$ cat src/rtl/uart_io_pkg.sv
// Shared constants and state encodings for the UART IO bridge.
package uart_io_pkg;

  localparam int unsigned BYTE_W = 8;
  localparam int unsigned ERR_W  = 5;

  localparam int unsigned ERR_FRAME    = 0;
  localparam int unsigned ERR_RX_OVF   = 1;
  localparam int unsigned ERR_TX_STALL = 2;
  localparam int unsigned ERR_GLITCH   = 3;

  localparam int unsigned STALL_W = 20;

  typedef enum logic [1:0] {
    TX_IDLE,
    TX_START,
    TX_DATA,
    TX_STOP
  } tx_state_e;

  typedef enum logic [2:0] {
    RX_IDLE,
    RX_START,
    RX_DATA,
    RX_STOP,
    RX_WAIT_HIGH
  } rx_state_e;

endpackage

$ cat src/rtl/uart_io_bridge_if.sv
// Core-side IO handshake bundle: byte stream out, byte stream in, error flags.
interface uart_io_bridge_if;
  import uart_io_pkg::*;

  logic [BYTE_W-1:0] io_out_data;
  logic              io_out_vld;
  logic              io_out_rdy;
  logic [BYTE_W-1:0] io_in_data;
  logic              io_in_vld;
  logic              io_in_rdy;
  logic [ERR_W-1:0]  io_err;

  modport master (
    output io_out_data, io_out_vld, io_in_rdy,
    input  io_out_rdy, io_in_data, io_in_vld, io_err
  );

  modport slave (
    input  io_out_data, io_out_vld, io_in_rdy,
    output io_out_rdy, io_in_data, io_in_vld, io_err
  );

endinterface

$ cat src/rtl/uart_io_bridge_fifo.sv
// First-word-fall-through synchronous FIFO with registered full/empty flags.
module sync_fifo #(
  parameter int unsigned W  = 8,
  parameter int unsigned AW = 4
) (
  input  logic         clk,
  input  logic         rstn,
  input  logic         push,
  input  logic [W-1:0] push_data,
  input  logic         pop,
  output logic [W-1:0] head,
  output logic         full,
  output logic         empty
);

  localparam int unsigned DEPTH = 1 << AW;

  logic [W-1:0]  mem [DEPTH];
  logic [AW-1:0] wr_ptr;
  logic [AW-1:0] rd_ptr;
  logic [AW:0]   cnt;
  logic [AW:0]   cnt_nxt;

  always_comb cnt_nxt = cnt + (AW+1)'(push) - (AW+1)'(pop);

  // full reads 1 while in reset so producers see no space until reset is released
  always_ff @(posedge clk) begin
    if (!rstn) begin
      wr_ptr <= '0;
      rd_ptr <= '0;
      cnt    <= '0;
      full   <= 1'b1;
      empty  <= 1'b1;
      for (int i = 0; i < DEPTH; i++) mem[i] <= '0;
    end else begin
      if (push) begin
        mem[wr_ptr] <= push_data;
        wr_ptr      <= wr_ptr + AW'(1);
      end
      if (pop) rd_ptr <= rd_ptr + AW'(1);
      cnt   <= cnt_nxt;
      full  <= (cnt_nxt == (AW+1)'(DEPTH));
      empty <= (cnt_nxt == '0);
    end
  end

  assign head = mem[rd_ptr];

endmodule

$ cat src/rtl/uart_io_bridge.sv
// Bridges the core IO byte handshakes to an 8N1 UART with TX/RX FIFOs
// and sticky line/buffer error flags.
module uart_io_bridge
  import uart_io_pkg::*;
#(
  parameter int unsigned CLK_PER_BIT = 868,
  parameter int unsigned FIFO_AW     = 4
) (
  input  logic             clk,
  input  logic             rstn,
  uart_io_bridge_if.slave  io,
  input  logic             uart_rxd,
  output logic             uart_txd
);

  localparam int unsigned      CW        = $clog2(CLK_PER_BIT);
  localparam logic [CW-1:0]    BIT_LAST  = CW'(CLK_PER_BIT - 1);
  localparam logic [CW-1:0]    BIT_HALF  = CW'(CLK_PER_BIT / 2);
  localparam int unsigned      STALL_CW  = STALL_W + 1;
  localparam logic [STALL_CW-1:0] STALL_LIM = STALL_CW'(1) << STALL_W;

  logic              tx_push, tx_pop, tx_full, tx_empty;
  logic [BYTE_W-1:0] tx_head;
  logic              rx_push, rx_pop, rx_full, rx_empty;
  logic [BYTE_W-1:0] rx_head;

  tx_state_e         tx_state, tx_state_nxt;
  logic [CW-1:0]     tx_cnt, tx_cnt_nxt;
  logic [2:0]        tx_idx, tx_idx_nxt;
  logic [BYTE_W-1:0] tx_sh, tx_sh_nxt;
  logic              txd_nxt;

  rx_state_e         rx_state, rx_state_nxt;
  logic [CW-1:0]     rx_cnt, rx_cnt_nxt;
  logic [2:0]        rx_idx, rx_idx_nxt;
  logic [BYTE_W-1:0] rx_sh, rx_sh_nxt;
  logic              rxd_meta, rxd_sync, rxd_prev;

  logic [ERR_W-1:0]    err, err_nxt;
  logic [STALL_CW-1:0] stall_cnt, stall_cnt_nxt;
  logic                tx_stall;

  assign tx_push        = io.io_out_vld & io.io_out_rdy;
  assign rx_pop         = io.io_in_vld & io.io_in_rdy;
  assign io.io_out_rdy  = ~tx_full;
  assign io.io_in_vld   = ~rx_empty;
  assign io.io_in_data  = rx_head;
  assign io.io_err      = err;

  sync_fifo #(.W(BYTE_W), .AW(FIFO_AW)) u_tx_fifo (
    .clk(clk), .rstn(rstn), .push(tx_push), .push_data(io.io_out_data),
    .pop(tx_pop), .head(tx_head), .full(tx_full), .empty(tx_empty)
  );

  sync_fifo #(.W(BYTE_W), .AW(FIFO_AW)) u_rx_fifo (
    .clk(clk), .rstn(rstn), .push(rx_push), .push_data(rx_sh),
    .pop(rx_pop), .head(rx_head), .full(rx_full), .empty(rx_empty)
  );

  // Transmitter: txd is registered alongside the state it belongs to
  always_ff @(posedge clk) begin
    if (!rstn) begin
      tx_state <= TX_IDLE;
      tx_cnt   <= '0;
      tx_idx   <= '0;
      tx_sh    <= '0;
      uart_txd <= 1'b1;
    end else begin
      tx_state <= tx_state_nxt;
      tx_cnt   <= tx_cnt_nxt;
      tx_idx   <= tx_idx_nxt;
      tx_sh    <= tx_sh_nxt;
      uart_txd <= txd_nxt;
    end
  end

  always_comb begin
    tx_state_nxt = tx_state;
    tx_cnt_nxt   = tx_cnt;
    tx_idx_nxt   = tx_idx;
    tx_sh_nxt    = tx_sh;
    tx_pop       = 1'b0;
    case (tx_state)
      TX_IDLE: begin
        if (!tx_empty) begin
          tx_pop       = 1'b1;
          tx_sh_nxt    = tx_head;
          tx_cnt_nxt   = '0;
          tx_state_nxt = TX_START;
        end
      end
      TX_START: begin
        tx_cnt_nxt = tx_cnt + CW'(1);
        if (tx_cnt == BIT_LAST) begin
          tx_cnt_nxt   = '0;
          tx_idx_nxt   = '0;
          tx_state_nxt = TX_DATA;
        end
      end
      TX_DATA: begin
        tx_cnt_nxt = tx_cnt + CW'(1);
        if (tx_cnt == BIT_LAST) begin
          tx_cnt_nxt = '0;
          tx_sh_nxt  = tx_sh >> 1;
          tx_idx_nxt = tx_idx + 3'd1;
          if (tx_idx == 3'd7) tx_state_nxt = TX_STOP;
        end
      end
      TX_STOP: begin
        tx_cnt_nxt = tx_cnt + CW'(1);
        if (tx_cnt == BIT_LAST) begin
          tx_cnt_nxt   = '0;
          tx_state_nxt = TX_IDLE;
          // Chain straight into the next start bit when a byte is waiting
          if (!tx_empty) begin
            tx_pop       = 1'b1;
            tx_sh_nxt    = tx_head;
            tx_state_nxt = TX_START;
          end
        end
      end
      default: tx_state_nxt = TX_IDLE;
    endcase
    case (tx_state_nxt)
      TX_START: txd_nxt = 1'b0;
      TX_DATA:  txd_nxt = tx_sh_nxt[0];
      default:  txd_nxt = 1'b1;
    endcase
  end

  // Receiver state, synchroniser and sticky error flags
  always_ff @(posedge clk) begin
    if (!rstn) begin
      rxd_meta  <= 1'b1;
      rxd_sync  <= 1'b1;
      rxd_prev  <= 1'b1;
      rx_state  <= RX_IDLE;
      rx_cnt    <= '0;
      rx_idx    <= '0;
      rx_sh     <= '0;
      err       <= '0;
      stall_cnt <= '0;
    end else begin
      rxd_meta  <= uart_rxd;
      rxd_sync  <= rxd_meta;
      rxd_prev  <= rxd_sync;
      rx_state  <= rx_state_nxt;
      rx_cnt    <= rx_cnt_nxt;
      rx_idx    <= rx_idx_nxt;
      rx_sh     <= rx_sh_nxt;
      err       <= err_nxt;
      stall_cnt <= stall_cnt_nxt;
    end
  end

  always_comb begin
    rx_state_nxt  = rx_state;
    rx_cnt_nxt    = rx_cnt;
    rx_idx_nxt    = rx_idx;
    rx_sh_nxt     = rx_sh;
    rx_push       = 1'b0;
    err_nxt       = err;
    tx_stall      = io.io_out_vld & ~io.io_out_rdy;
    stall_cnt_nxt = '0;
    case (rx_state)
      RX_IDLE: begin
        if (rxd_prev && !rxd_sync) begin
          rx_cnt_nxt   = BIT_HALF;
          rx_state_nxt = RX_START;
        end
      end
      RX_START: begin
        rx_cnt_nxt = rx_cnt + CW'(1);
        if (rx_cnt == BIT_LAST) begin
          rx_cnt_nxt = '0;
          rx_idx_nxt = '0;
          if (rxd_sync) begin
            err_nxt[ERR_GLITCH] = 1'b1;
            rx_state_nxt        = RX_IDLE;
          end else begin
            rx_state_nxt = RX_DATA;
          end
        end
      end
      RX_DATA: begin
        rx_cnt_nxt = rx_cnt + CW'(1);
        if (rx_cnt == BIT_LAST) begin
          rx_cnt_nxt = '0;
          rx_sh_nxt  = {rxd_sync, rx_sh[BYTE_W-1:1]};
          rx_idx_nxt = rx_idx + 3'd1;
          if (rx_idx == 3'd7) rx_state_nxt = RX_STOP;
        end
      end
      RX_STOP: begin
        rx_cnt_nxt = rx_cnt + CW'(1);
        if (rx_cnt == BIT_LAST) begin
          rx_cnt_nxt = '0;
          if (!rxd_sync) begin
            err_nxt[ERR_FRAME] = 1'b1;
            rx_state_nxt       = RX_WAIT_HIGH;
          end else begin
            rx_state_nxt = RX_IDLE;
            if (!rx_full || rx_pop) rx_push = 1'b1;
            else                    err_nxt[ERR_RX_OVF] = 1'b1;
          end
        end
      end
      RX_WAIT_HIGH: begin
        if (rxd_sync) rx_state_nxt = RX_IDLE;
      end
      default: rx_state_nxt = RX_IDLE;
    endcase
    // Stuck-core watchdog: flag once the core has pushed into a full FIFO too long
    if (tx_stall) begin
      stall_cnt_nxt = (stall_cnt == STALL_LIM) ? stall_cnt : stall_cnt + STALL_CW'(1);
      if (stall_cnt == STALL_LIM) err_nxt[ERR_TX_STALL] = 1'b1;
    end
    err_nxt[ERR_W-1] = 1'b0;
  end

endmodule

$ cat src/flat_wrapper.sv
// flat-port wrapper written by rule: the top's interface ports become plain ports
module uart_io_bridge_flat import uart_io_pkg::*;
#(
  parameter int unsigned CLK_PER_BIT = 868,
  parameter int unsigned FIFO_AW     = 4
)
  (clk, rstn, uart_rxd, uart_txd, io_io_out_data, io_io_out_vld, io_io_in_rdy, io_io_out_rdy, io_io_in_data, io_io_in_vld, io_io_err);
  uart_io_bridge_if io_i ();
  input  logic clk;
  input  logic rstn;
  input  logic uart_rxd;
  output logic uart_txd;
  input wire logic [$bits(io_i.io_out_data)-1:0] io_io_out_data;
  input wire logic [$bits(io_i.io_out_vld)-1:0] io_io_out_vld;
  input wire logic [$bits(io_i.io_in_rdy)-1:0] io_io_in_rdy;
  output wire logic [$bits(io_i.io_out_rdy)-1:0] io_io_out_rdy;
  output wire logic [$bits(io_i.io_in_data)-1:0] io_io_in_data;
  output wire logic [$bits(io_i.io_in_vld)-1:0] io_io_in_vld;
  output wire logic [$bits(io_i.io_err)-1:0] io_io_err;
  assign io_i.io_out_data = io_io_out_data;
  assign io_i.io_out_vld = io_io_out_vld;
  assign io_i.io_in_rdy = io_io_in_rdy;
  assign io_io_out_rdy = io_i.io_out_rdy;
  assign io_io_in_data = io_i.io_in_data;
  assign io_io_in_vld = io_i.io_in_vld;
  assign io_io_err = io_i.io_err;
  uart_io_bridge #(.CLK_PER_BIT(CLK_PER_BIT), .FIFO_AW(FIFO_AW)) u_core (.clk(clk), .rstn(rstn), .io(io_i), .uart_rxd(uart_rxd), .uart_txd(uart_txd));
endmodule
$ cat config.mk
export PLATFORM = asap7
export DESIGN_NAME = uart_io_bridge_flat
export DESIGN_NICKNAME = d
export VERILOG_FILES = /design/src/rtl/uart_io_pkg.sv /design/src/rtl/uart_io_bridge_if.sv /design/src/rtl/uart_io_bridge_fifo.sv /design/src/rtl/uart_io_bridge.sv /design/src/flat_wrapper.sv
export SDC_FILE = /design/constraint.sdc
export NUM_CORES = 1
export LEC_CHECK = 0
export BUFFER_PORTS_ARGS = -buffer_cell BUFx2_ASAP7_75t_R
export CAP_MARGIN = 40
export CORE_UTILIZATION = 65
export CORNER = TC
export CTS_BUF_LIST = BUFx8_ASAP7_75t_R
export DETAILED_ROUTE_END_ITERATION = 10
export GPL_TIMING_DRIVEN = 0
export PLACE_DENSITY = 0.91
export SLEW_MARGIN = 30
export SYNTH_ARGS = -nofsm -noshare
export SYNTH_HDL_FRONTEND = slang
export SYNTH_SLANG_ARGS = --single-unit
$ cat constraint.sdc
# times in ps, capacitances in fF
create_clock -name clk -period 610 [get_ports clk]
set_clock_uncertainty 20 [all_clocks]
set_input_delay 30.5 -clock clk [delete_from_list [all_inputs] [get_ports clk]]
set_output_delay 30.5 -clock clk [all_outputs]
set_load 1 [all_outputs]
==> results_dict.tcl, run 1 <==
set metrics [dict create \
    relSlewSlack 0.616 \
    yosysWarnings 1 \
    synthMostInstantiatedCell "DFFHQNx1" \
    p_int_w 0.00132 \
    boundaryPins 29 \
    finalMaxSlewViolations 0 \
    cts.clk_slew.worst_paths_ps 15 \
    drt-initial-drc-count 518 \
    path_class "flip-flop to output pin" \
    async_flop_share 0 \
    ir_drop_v 0.00278 \
    start_util 0.655 \
    p_clk_frac 0.306 \
    insertedDiodeCount 0 \
    first_global_vias 18218 \
    yosysTopAreaCell "DFFHQNx1" \
    drc_errors 0 \
    gp_congestion 0.629 \
    pwr-share-comb 0.275 \
    area_growth_pct 7.72 \
    holdWs_ps 5.68 \
    coreArea_sq_um 400 \
    grt_pass1_wl_mm 9.38 \
    power.density_nw_per_um2 6690 \
    h-tree-depth 2 \
    total_leakage_power_nw 274 \
    synth_common_cells "DFFHQNx1, INVx1, AND3x1, NAND2x1, AO21x1" \
    final_util 0.706 \
    dieHeight_um 22.1 \
    synthesis.nets 2151 \
    hold_viol 0 \
    cts-resized-gates 0 \
    die_width_um 22.1 \
    net-switching-power_w 0.000566 \
    use_m2 0.325 \
    grt_max_degree 13 \
    m4_usage 0.0396 \
    grt_busiest_layer "M3" \
    cap_violations 0 \
    fin_nets 2262 \
    cp-start-kind "flip-flop" \
    hold_buffers 40 \
    track_usage 0.151 \
    syn-instance-count 2136 \
    tns_ps 0 \
    root_buffer "BUFx8" \
    place_hpwl_mm 4.30 \
    synth_area_leaders "DFFHQNx1, AND3x1, OA211x2" \
    io_buffers 25 \
    final_antenna_net_count 0 \
    rows 74 \
    gr-usage-m3 0.329 \
    critPathRequiredTime_ps 560 \
    yosysSeqAreaShare 0.411 \
    syn_area_sq_um 262 \
    numClockSinks 370 \
    synth_flop_cell "DFFHQNx1" \
    num_vias 20396 \
    fmax_mhz 2030 \
    cts_buffers 44 \
    clk_path_buf_depth 3 \
    switching_share 0.299 \
    grt-ovfl-total 0 \
    setup-violations-final 0 \
    synth-seq-cells 370 \
    outcome "finished clean" \
    synth.distinct_cells 33 \
    worstMarginPinSlew_ps 123 \
    rsz0062_at_grt "no" \
    final_cell_count_no_fill 2428 \
    die_area_sq_um 488 \
    power_w 0.00189 \
    first_pass_iters 6 \
    drt-total-wl_mm 6.20 \
    layout-drive-gt1-share 0.265 \
    path_max_fanout 10 \
    wire_per_inst_um 2.55 \
    hp-class "input port to flip-flop" \
    clock_latency_ps 87 \
    dp.cells 2309 \
    cts_tree "built" \
    syn_avg_cell_area_sq_um 0.123 \
    endpoint_kind "output pin" \
    avgViaCountPerCell 8.40 \
    seqPwrFrac 0.419 \
    synth_top_area_share 0.411 \
    fin_crit_sh 0.807 \
    post-route-min-period_ps 492 \
    postCtsSetupRepairBufs 0 \
    worstPathArrival_ps 442 \
]
## metal layers
| metal | wire length, um | share of wire |
|---|---|---|
| M3 | 3190 | 0.51 |
| M6 | 4 | 0.00065 |
| M4 | 909 | 0.15 |
| M2 | 1900 | 0.31 |
| M5 | 191 | 0.031 |
| M7 | 5 | 0.00081 |
## state kept, by name (all words and copies together), names as in the netlist, 5 cells and up, named ones only
name / cells
u_core.u_rx_fifo.cnt: 5
u_core.u_tx_fifo.mem: 128
u_core.u_tx_fifo.cnt: 5
u_core.rx_cnt: 10
u_core.tx_sh: 8
u_core.rx_sh: 8
u_core.tx_cnt: 10
u_core.stall_cnt: 21
u_core.u_rx_fifo.mem: 128
## cells in the final DEF, fill, tap and decap left out, types with 2 or more instances in the layout
| cell | synthesis | layout |
|---|---|---|
| OR2x2 | 54 | 54 |
| AO31x2 | 6 | 6 |
| OAI22x1 | 15 | 15 |
| BUFx2 | 130 | 195 |
| XOR2x2 | 12 | 12 |
| AO32x1 | 9 | 9 |
| NOR3x1 | 2 | 2 |
| BUFx3 | 4 | 4 |
| OA33x2 | 7 | 7 |
| OR4x1 | 15 | 15 |
| INVx1 | 272 | 286 |
| BUFx8 | 0 | 56 |
| FAx1 | 2 | 2 |
| AOI21x1 | 10 | 10 |
| AND2x2 | 61 | 61 |
| AND5x1 | 14 | 14 |
| AND4x1 | 19 | 19 |
| AO21x1 | 180 | 180 |
| XNOR2x2 | 18 | 18 |
| NOR2x1 | 68 | 68 |
| OA211x2 | 146 | 146 |
| OA21x2 | 36 | 36 |
| DFFHQNx1 | 370 | 370 |
| OAI21x1 | 74 | 74 |
| INVx2 | 0 | 8 |
| NAND2x1 | 186 | 186 |
| OR3x1 | 143 | 143 |
| OR5x1 | 10 | 10 |
| AND3x1 | 267 | 267 |
## cell families (layout without fill, tap and decap cells)
logic type | after synthesis | after routing | share of synthesized area
and+or+nand+nor | 839 | 839 | 0.285
AOI/OAI and AO/OA | 487 | 487 | 0.200
buffers and inverters | 406 | 550 | 0.0828
DFF | 370 | 370 | 0.411
xor gates and xnor gates | 31 | 31 | 0.0190
adders and majority gates | 2 | 2 | 0.00156
other | 1 | 1 | 0.000167
## worst paths after layout
check	startpoint	end	slack (ps)	depth (start not counted)
worst max-delay path	flip-flop	io_io_in_data[0]	118	9
worst min-delay path	io_io_in_rdy	u_core.u_rx_fifo.rd_ptr[1]$_SDFFE_PN0P_	6	5
worst max register to register	u_core.tx_cnt[0]$_SDFFE_PN0P_	u_core.u_tx_fifo.empty$_SDFF_PN1_	126	12
worst min register to register	u_core.rxd_meta$_SDFF_PN1_	u_core.rxd_sync$_SDFF_PN1_	27	1
## metrics by stage
step           worst slack (ps)  area, sq um
6_report                    118          283
5_1_grt                     109          283
4_1_cts                     124          283
3_5_place_dp                128          269
3_3_place_gp                138          269
2_1_floorplan               161          262
## worst max-delay path, stage by stage, from the launching register on
cell and delay (ps):
DFFHQNx1 49, BUFx2 36, INVx1 50, BUFx2 58, NAND2x1 13, OA211x2 40, OR3x1 34, AND3x1 20
OR2x2 23, BUFx2 19
## final cells by class
class | count | area (sq um)
Sequential cell | 370 | 108
Buffer | 134 | 9.83
Timing Repair Buffer | 65 | 4.74
Tie cell | 1 | 0.0437
Tap cell | 148 | 4.32
Fill cell | 1855 | 118
Clock inverter | 23 | 1.40
Inverter | 272 | 11.9
Multi-Input combinational cell | 1359 | 133
Clock buffer | 56 | 9.80
## power by group through the flow
stage	logic [W]	clock network (W)	registers, W
after floorplan	0.000424	0	0.000813
after global placement	0.000495	0	0.000815
after detailed placement	0.000503	0	0.000816
after CTS	0.000508	0.000575	0.000793
after global routing	0.000533	0.000599	0.000794
final	0.000520	0.000578	0.000793
(Power assumes the default switching activity.)
==> run 2, diff against run 1 <==
--- a/config.mk
+++ b/config.mk
@@ -5,14 +5,15 @@
 export SDC_FILE = /design/constraint.sdc
 export NUM_CORES = 1
 export LEC_CHECK = 0
+export ABC_AREA = 1
 export BUFFER_PORTS_ARGS = -buffer_cell BUFx2_ASAP7_75t_R
 export CAP_MARGIN = 40
-export CORE_UTILIZATION = 65
+export CORE_UTILIZATION = 64
 export CORNER = TC
 export CTS_BUF_LIST = BUFx8_ASAP7_75t_R
 export DETAILED_ROUTE_END_ITERATION = 10
 export GPL_TIMING_DRIVEN = 0
-export PLACE_DENSITY = 0.91
+export PLACE_DENSITY = 0.9
 export SLEW_MARGIN = 30
 export SYNTH_ARGS = -nofsm -noshare
 export SYNTH_HDL_FRONTEND = slang
==> constraint.sdc (replaced) <==
# times in ps, capacitances in fF
create_clock -name clk -period 460 [get_ports clk]
set_clock_uncertainty 20 [all_clocks]
set_input_delay 23 -clock clk [delete_from_list [all_inputs] [get_ports clk]]
set_output_delay 23 -clock clk [all_outputs]
set_load 1 [all_outputs]
==> results_dict.tcl, run 2 <==
set metrics [dict create \
    outcome "finished clean" \
    async_flop_share 0 \
    fmax_mhz 2300 \
    avgViaCountPerCell 8.44 \
    first_pass_iters 5 \
    cap_violations 0 \
    cp_num_buf_inv 2 \
    finalMaxSlewViolations 0 \
    layout-drive-gt1-share 0.224 \
    synth_flop_cell "DFFHQNx1" \
    synth_common_cells "DFFHQNx1, INVx1, AO21x1, AO32x1, NOR2x1" \
    setup-violations-final 0 \
    coreArea_sq_um 383 \
    drt-initial-drc-count 469 \
    track_usage 0.138 \
    synth_comb_area_leader "compound AO/OA/AOI/OAI gates" \
    io_buffers 26 \
    ir_drop_v 0.00376 \
    hold_viol 0 \
    h-tree-depth 2 \
    root_buffer "BUFx8" \
    path_max_fanout 6 \
    syn-instance-count 1896 \
    syn_avg_cell_area_sq_um 0.132 \
    synthesis.nets 1911 \
    final_cell_count_no_fill 2190 \
    fillCellCount 1725 \
    synth_fa_ha_area_frac 0.00164 \
    num_vias 18486 \
    cts_buffers 43 \
    post-route-min-period_ps 435 \
    grt_pass1_wl_mm 8.52 \
    dieHeight_um 21.7 \
    rsz0062_at_grt "no" \
    critPathRequiredTime_ps 510 \
    seq_area_sq_um 108 \
    total_leakage_power_nw 245 \
    gp_congestion 0.646 \
    worstMarginPinSlew_ps 92.3 \
    top_layer_used "M6" \
    worstPathArrival_ps 484 \
    hp-class "input port to flip-flop" \
    cp_slowest_cell "DFFHQNx1" \
    largestRegisters "u_core.u_rx_fifo.mem: 128 flops, u_core.u_tx_fifo.mem: 128 flops, u_core.stall_cnt: 21 flops" \
    die_width_um 21.7 \
    power.density_nw_per_um2 8390 \
    synth-simple-area-share 0.148 \
    syn_area_sq_um 249 \
    tns_ps 0 \
    wl_m3_mm 2.88 \
    synth.distinct_cells 43 \
    clock_latency_ps 87 \
    grt-ovfl-total 0 \
    synth_compound_area_frac 0.324 \
    relSlewSlack 0.712 \
    fin_crit_sh 0.945 \
    yosysWarnings 1 \
    rows 72 \
    path_delay_family "simple AND/OR/NAND/NOR gates" \
    wire_per_inst_um 2.53 \
    cts.clk_slew.worst_paths_ps 16 \
    area_growth_pct 8.31 \
    synth_xor_area_frac 0.00643 \
    cts_tree "built" \
    yosysSeqAreaShare 0.433 \
    drc_errors 0 \
    holdWs_ps 2.16 \
    final_antenna_net_count 0 \
    die_area_sq_um 473 \
    wl_m4_um 768 \
    numClockSinks 370 \
    grt_max_degree 13 \
    first_global_vias 16513 \
    dp.cells 2066 \
    fin_nets 2030 \
    cp-start-kind "flip-flop" \
    clk_path_buf_depth 3 \
    m2Wirelength_mm 1.74 \
    max_stage_delay_ps 69 \
    final_cell_mix "DFFHQNx1, INVx1, AO21x1, BUFx2, AO32x1" \
    placed_area_sq_um 255 \
    synth_top_area_share 0.433 \
    endpoint_kind "flip-flop" \
    drt-total-wl_mm 5.54 \
    crit_chain "NOR2x2 > NAND3x1 > OAI21x1 > NAND2x2 > XOR2x2 > INVx1 > NAND2x1 > FAx1 > INVx1 > AO21x1 > OA21x2 > XOR2x2 > NOR2x1 > AOI211x1" \
    final_common_cell "DFFHQNx1" \
    insertedDiodeCount 0 \
    multi_input_area_sq_um 120 \
    boundaryPins 29 \
    synth_area_leaders "DFFHQNx1, AO21x1, AO32x1" \
    synth-seq-cells 370 \
    synthMostInstantiatedCell "DFFHQNx1" \
    stdcell_area_sq_um 270 \
    power_w 0.00227 \
    yosysTopAreaCell "DFFHQNx1" \
    path_class "flip-flop to flip-flop" \
    place_hpwl_mm 3.93 \
    start_util 0.651 \
]
## run 2: cell types whose count changed in the layout (fill, tap and decap cells not counted), sizes merged, moves of 21 or more
cell and delta:
OAI21 -40, NOR2 +44, OR2 -51, AO32 +134, OAI22 +83, OR3 -106
NAND2 -88, OA211 -131, OA21 +36, AO21 +90, AOI21 +85, AND3 -207
AND2 -21
## run 2: area by class of cell
cell class,count,area share
plain buffers,122,0.0351
multi-input cells,1128,0.444
repair buffers,74,0.0202
inverters,275,0.0451
flip-flops and latches,370,0.399
clock inverters,21,0.00426
tie cells,1,0.000162
well taps,144,0.0155
clock buffers,55,0.0356
## run 2: power breakdown
| part | internal (W) | switching, W |
|---|---|---|
| registers | 0.00102 | 0.0000326 |
| logic | 0.000193 | 0.000271 |
| clock network | 0.000414 | 0.000341 |
| total | 0.00162 | 0.000645 |
## run 2: path summary, 6_finish.rpt
| kind | cells past startpoint | to | startpoint | slack, ps |
|---|---|---|---|---|
| worst min-delay path | 5 | u_core.u_tx_fifo.mem[3][2]$_SDFFCE_PN0P_ | io_io_out_data[2] | 2 |
| worst max register to register | 14 | u_core.u_tx_fifo.empty$_SDFF_PN1_ | u_core.tx_cnt[0]$_SDFFE_PN0P_ | 25 |
| worst max-delay path | 14 | u_core.u_tx_fifo.empty$_SDFF_PN1_ | u_core.tx_cnt[0]$_SDFFE_PN0P_ | 25 |
| worst min register to register | 1 | u_core.rxd_sync$_SDFF_PN1_ | u_core.rxd_meta$_SDFF_PN1_ | 27 |
## run 2: what timing repair did
action	in CTS	in global routing
endpoints found under the setup margin	3	2
pin swaps	1	1
hold buffers	43	0
hold endpoints to repair	194	0
resized for setup	5	2
setup buffers	2	3
## run 2: through the flow
| stage | setup WS, ps | util |
|---|---|---|
| after floorplan | 15.2 | - |
| after global placement | -22.8 | 0.667 |
| after detailed placement | -26.6 | 0.667 |
| after CTS | 6.04 | 0.704 |
| after global routing | 8.70 | 0.705 |
| final | 25.5 | 0.705 |
## run 2: kinds of logic after synthesis
kind of cell             after synthesis
AO/OA/AOI/OAI                        738
buffers and inverters                397
AND/OR/NAND/NOR                      378
flip-flops                           370
XOR/XNOR                              10
adder cells (fa/ha/maj)                2
other                                  1
## run 2: worst min-delay path, stage by stage
cell and delay [ps]:
BUFx2 15, BUFx2 17, BUFx2 19, BUFx2 24
AO32x1 25
## run 2: per-layer routing
layer,track usage,vias to the layer above
M7,0,-
M6,0,0
M5,0.0271,17
M4,0.0354,164
M3,0.300,1494
M2,0.304,9962
M1,-,6849
==> run 3, diff against run 2 <==
--- a/config.mk
+++ b/config.mk
@@ -8,12 +8,12 @@
 export ABC_AREA = 1
 export BUFFER_PORTS_ARGS = -buffer_cell BUFx2_ASAP7_75t_R
 export CAP_MARGIN = 40
-export CORE_UTILIZATION = 64
+export CORE_UTILIZATION = 58
 export CORNER = TC
 export CTS_BUF_LIST = BUFx8_ASAP7_75t_R
 export DETAILED_ROUTE_END_ITERATION = 10
 export GPL_TIMING_DRIVEN = 0
-export PLACE_DENSITY = 0.9
+export PLACE_DENSITY = 0.87
 export SLEW_MARGIN = 30
 export SYNTH_ARGS = -nofsm -noshare
 export SYNTH_HDL_FRONTEND = slang
==> constraint.sdc (replaced) <==
# times in ps, capacitances in fF
create_clock -name clk -period 390 [get_ports clk]
set_clock_uncertainty 20 [all_clocks]
set_input_delay 19.5 -clock clk [delete_from_list [all_inputs] [get_ports clk]]
set_output_delay 19.5 -clock clk [all_outputs]
set_load 1 [all_outputs]
==> results_dict.tcl, run 3 (synthesis gave the netlist of run 2 again) <==
set metrics [dict create \
    timing.rr.start "u_core.rx_state[1]$_SDFFE_PN0P_" \
    rsz0062_at_grt "yes" \
    drt-initial-drc-count 419 \
    h-tree-depth 2 \
    start_util 0.588 \
    numClockSinks 370 \
    cts.clk_slew.worst_paths_ps 16 \
    outcome "finished with violations" \
    grt_pass1_wl_mm 8.68 \
    placed_area_sq_um 256 \
    root_buffer "BUFx8" \
    cap_violations 0 \
    final_cell_mix "DFFHQNx1, INVx1, AO21x1, BUFx2, AO32x1" \
    coreArea_sq_um 424 \
    num_vias 18746 \
    relSlewSlack 0.689 \
    final_antenna_net_count 0 \
    die_width_um 22.7 \
    die_area_sq_um 517 \
    clock_latency_ps 90 \
    m4_usage 0.0352 \
    endpoint_kind "flip-flop" \
    power_w 0.00277 \
    track_usage 0.131 \
    cp-endpoint "u_core.u_rx_fifo.empty$_SDFF_PN1_" \
    rows 76 \
    cts_tree "built" \
    power.density_nw_per_um2 9910 \
    gp_congestion 0.628 \
    p_int_w 0.00199 \
    path_class "flip-flop to flip-flop" \
    hp-class "input port to flip-flop" \
    cp-start-kind "flip-flop" \
    final_util 0.658 \
    use_m2 0.291 \
    avgViaCountPerCell 8.28 \
    clk_path_buf_depth 3 \
    first_pass_iters 4 \
    dpl_worst_slack_ps -48.7 \
    first_global_vias 17058 \
    fin_crit_sh 1.06 \
    gr-usage-m3 0.281 \
    violations "setup timing" \
    final_cell_count_no_fill 2263 \
    total_leakage_power_nw 264 \
    switching_share 0.282 \
    cts_buffers 44 \
    p_clk_frac 0.346 \
    largestRegisters "u_core.u_rx_fifo.mem: 128 flops, u_core.u_tx_fifo.mem: 128 flops, u_core.stall_cnt: 21 flops" \
    dp.cells 2074 \
    io_buffers 26 \
    ir_drop_v 0.00390 \
    dieHeight_um 22.7 \
    path_max_fanout 4 \
    finalMaxSlewViolations 0 \
    ff2ff_setup_slack_ps -22 \
    insertedDiodeCount 0 \
    grt-ovfl-total 0 \
    fmax_mhz 2430 \
    crit_start "u_core.rx_state[1]$_SDFFE_PN0P_" \
    drt-total-wl_mm 5.71 \
    stdcell_area_sq_um 279 \
    critPathRequiredTime_ps 441 \
    hold_viol 0 \
    post-route-min-period_ps 412 \
    area_growth_pct 11.9 \
    grt_max_degree 13 \
    layout-drive-gt1-share 0.255 \
    reg2reg_to "u_core.u_rx_fifo.empty$_SDFF_PN1_" \
    fin_nets 2091 \
    r2r_cells 15 \
    net-switching-power_w 0.000780 \
    grt_busiest_layer "M2" \
    worstMarginPinSlew_ps 99.7 \
    seqPwrFrac 0.446 \
    final_common_cell "DFFHQNx1" \
    drc_errors 0 \
    boundaryPins 29 \
    setup_slack_ps -22.3 \
    place_hpwl_mm 3.94 \
    wire_per_inst_um 2.52 \
    setup-violations-final 4 \
    worstPathArrival_ps 463 \
    pwr-share-comb 0.208 \
]
==> run 3: how the worst min path moves through the flow <==
stage                          startpoint                                       end  slack [ps]  cells past startpoint
3_5_place_dp   u_core.rxd_meta$_SDFF_PN1_                u_core.rxd_sync$_SDFF_PN1_          26                      1
6_report                io_io_out_data[1]  u_core.u_tx_fifo.mem[3][1]$_SDFFCE_PN0P_           5                      5
3_3_place_gp   u_core.rxd_meta$_SDFF_PN1_                u_core.rxd_sync$_SDFF_PN1_          26                      1
5_1_grt                 io_io_out_data[1]  u_core.u_tx_fifo.mem[3][1]$_SDFFCE_PN0P_           1                      5
2_1_floorplan           io_io_out_data[3]  u_core.u_tx_fifo.mem[6][3]$_SDFFCE_PN0P_          10                      1
4_1_cts                 io_io_out_data[1]  u_core.u_tx_fifo.mem[4][1]$_SDFFCE_PN0P_         0.8                      5
==> run 3: what timing repair did <==
action,CTS,global route
gates resized for setup,41,38
endpoints found under the setup margin,14,14
setup buffers,35,19
hold endpoints to repair,277,0
gates cloned,2,2
pin swaps,25,37
hold buffers,51,0
==> run 3: power by group through the flow <==
stage | logic, W | registers, W | clock network [W]
after detailed placement | 0.000522 | 0.00127 | 0
after CTS | 0.000561 | 0.00123 | 0.000953
after global placement | 0.000517 | 0.00127 | 0
after global routing | 0.000592 | 0.00123 | 0.000992
final | 0.000575 | 0.00123 | 0.000957
after floorplan | 0.000446 | 0.00127 | 0
==> run 3: final cells by class <==
type,count,area [sq um]
repair buffers,133,10.8
flip-flops and latches,370,108
tie cells,1,0.0437
inverters,275,12.3
plain buffers,122,11.0
clock inverters,20,1.40
fillers,1925,145
repair inverters,1,0.0583
multi-input cells,1128,121
well taps,152,4.43
clock buffers,61,10.7
==> run 3: metrics by stage <==
step | hold slack [ps] | setup TNS [ps]
3_5_place_dp | 26.0 | -213
5_1_grt | 1.35 | -152
4_1_cts | 0.757 | -46.6
2_1_floorplan | 9.91 | -76.8
6_report | 4.71 | -43.7
3_3_place_gp | 26.4 | -185
==> run 3: per-layer routing <==
layer  vias up  wire length [um]
M7           -                 1
M6           2                 2
M5           6               158
M4         180               812
M3        1551              2930
M2       10033              1810
M1        6974                 -
==> run 3: critical path: stages, from the launching register on <==
cell	delay, ps
DFFHQNx1	66
INVx2	15
AND3x1	29
OA21x2	32
INVx4	11
OAI21x1	14
NAND2x1	14
NAND2x1	18
FAx1	30
BUFx3	29
XOR2x2	33
INVx1	8
OA21x2	24
AOI21x1	16
OAI21x1	18
NOR2x1	15
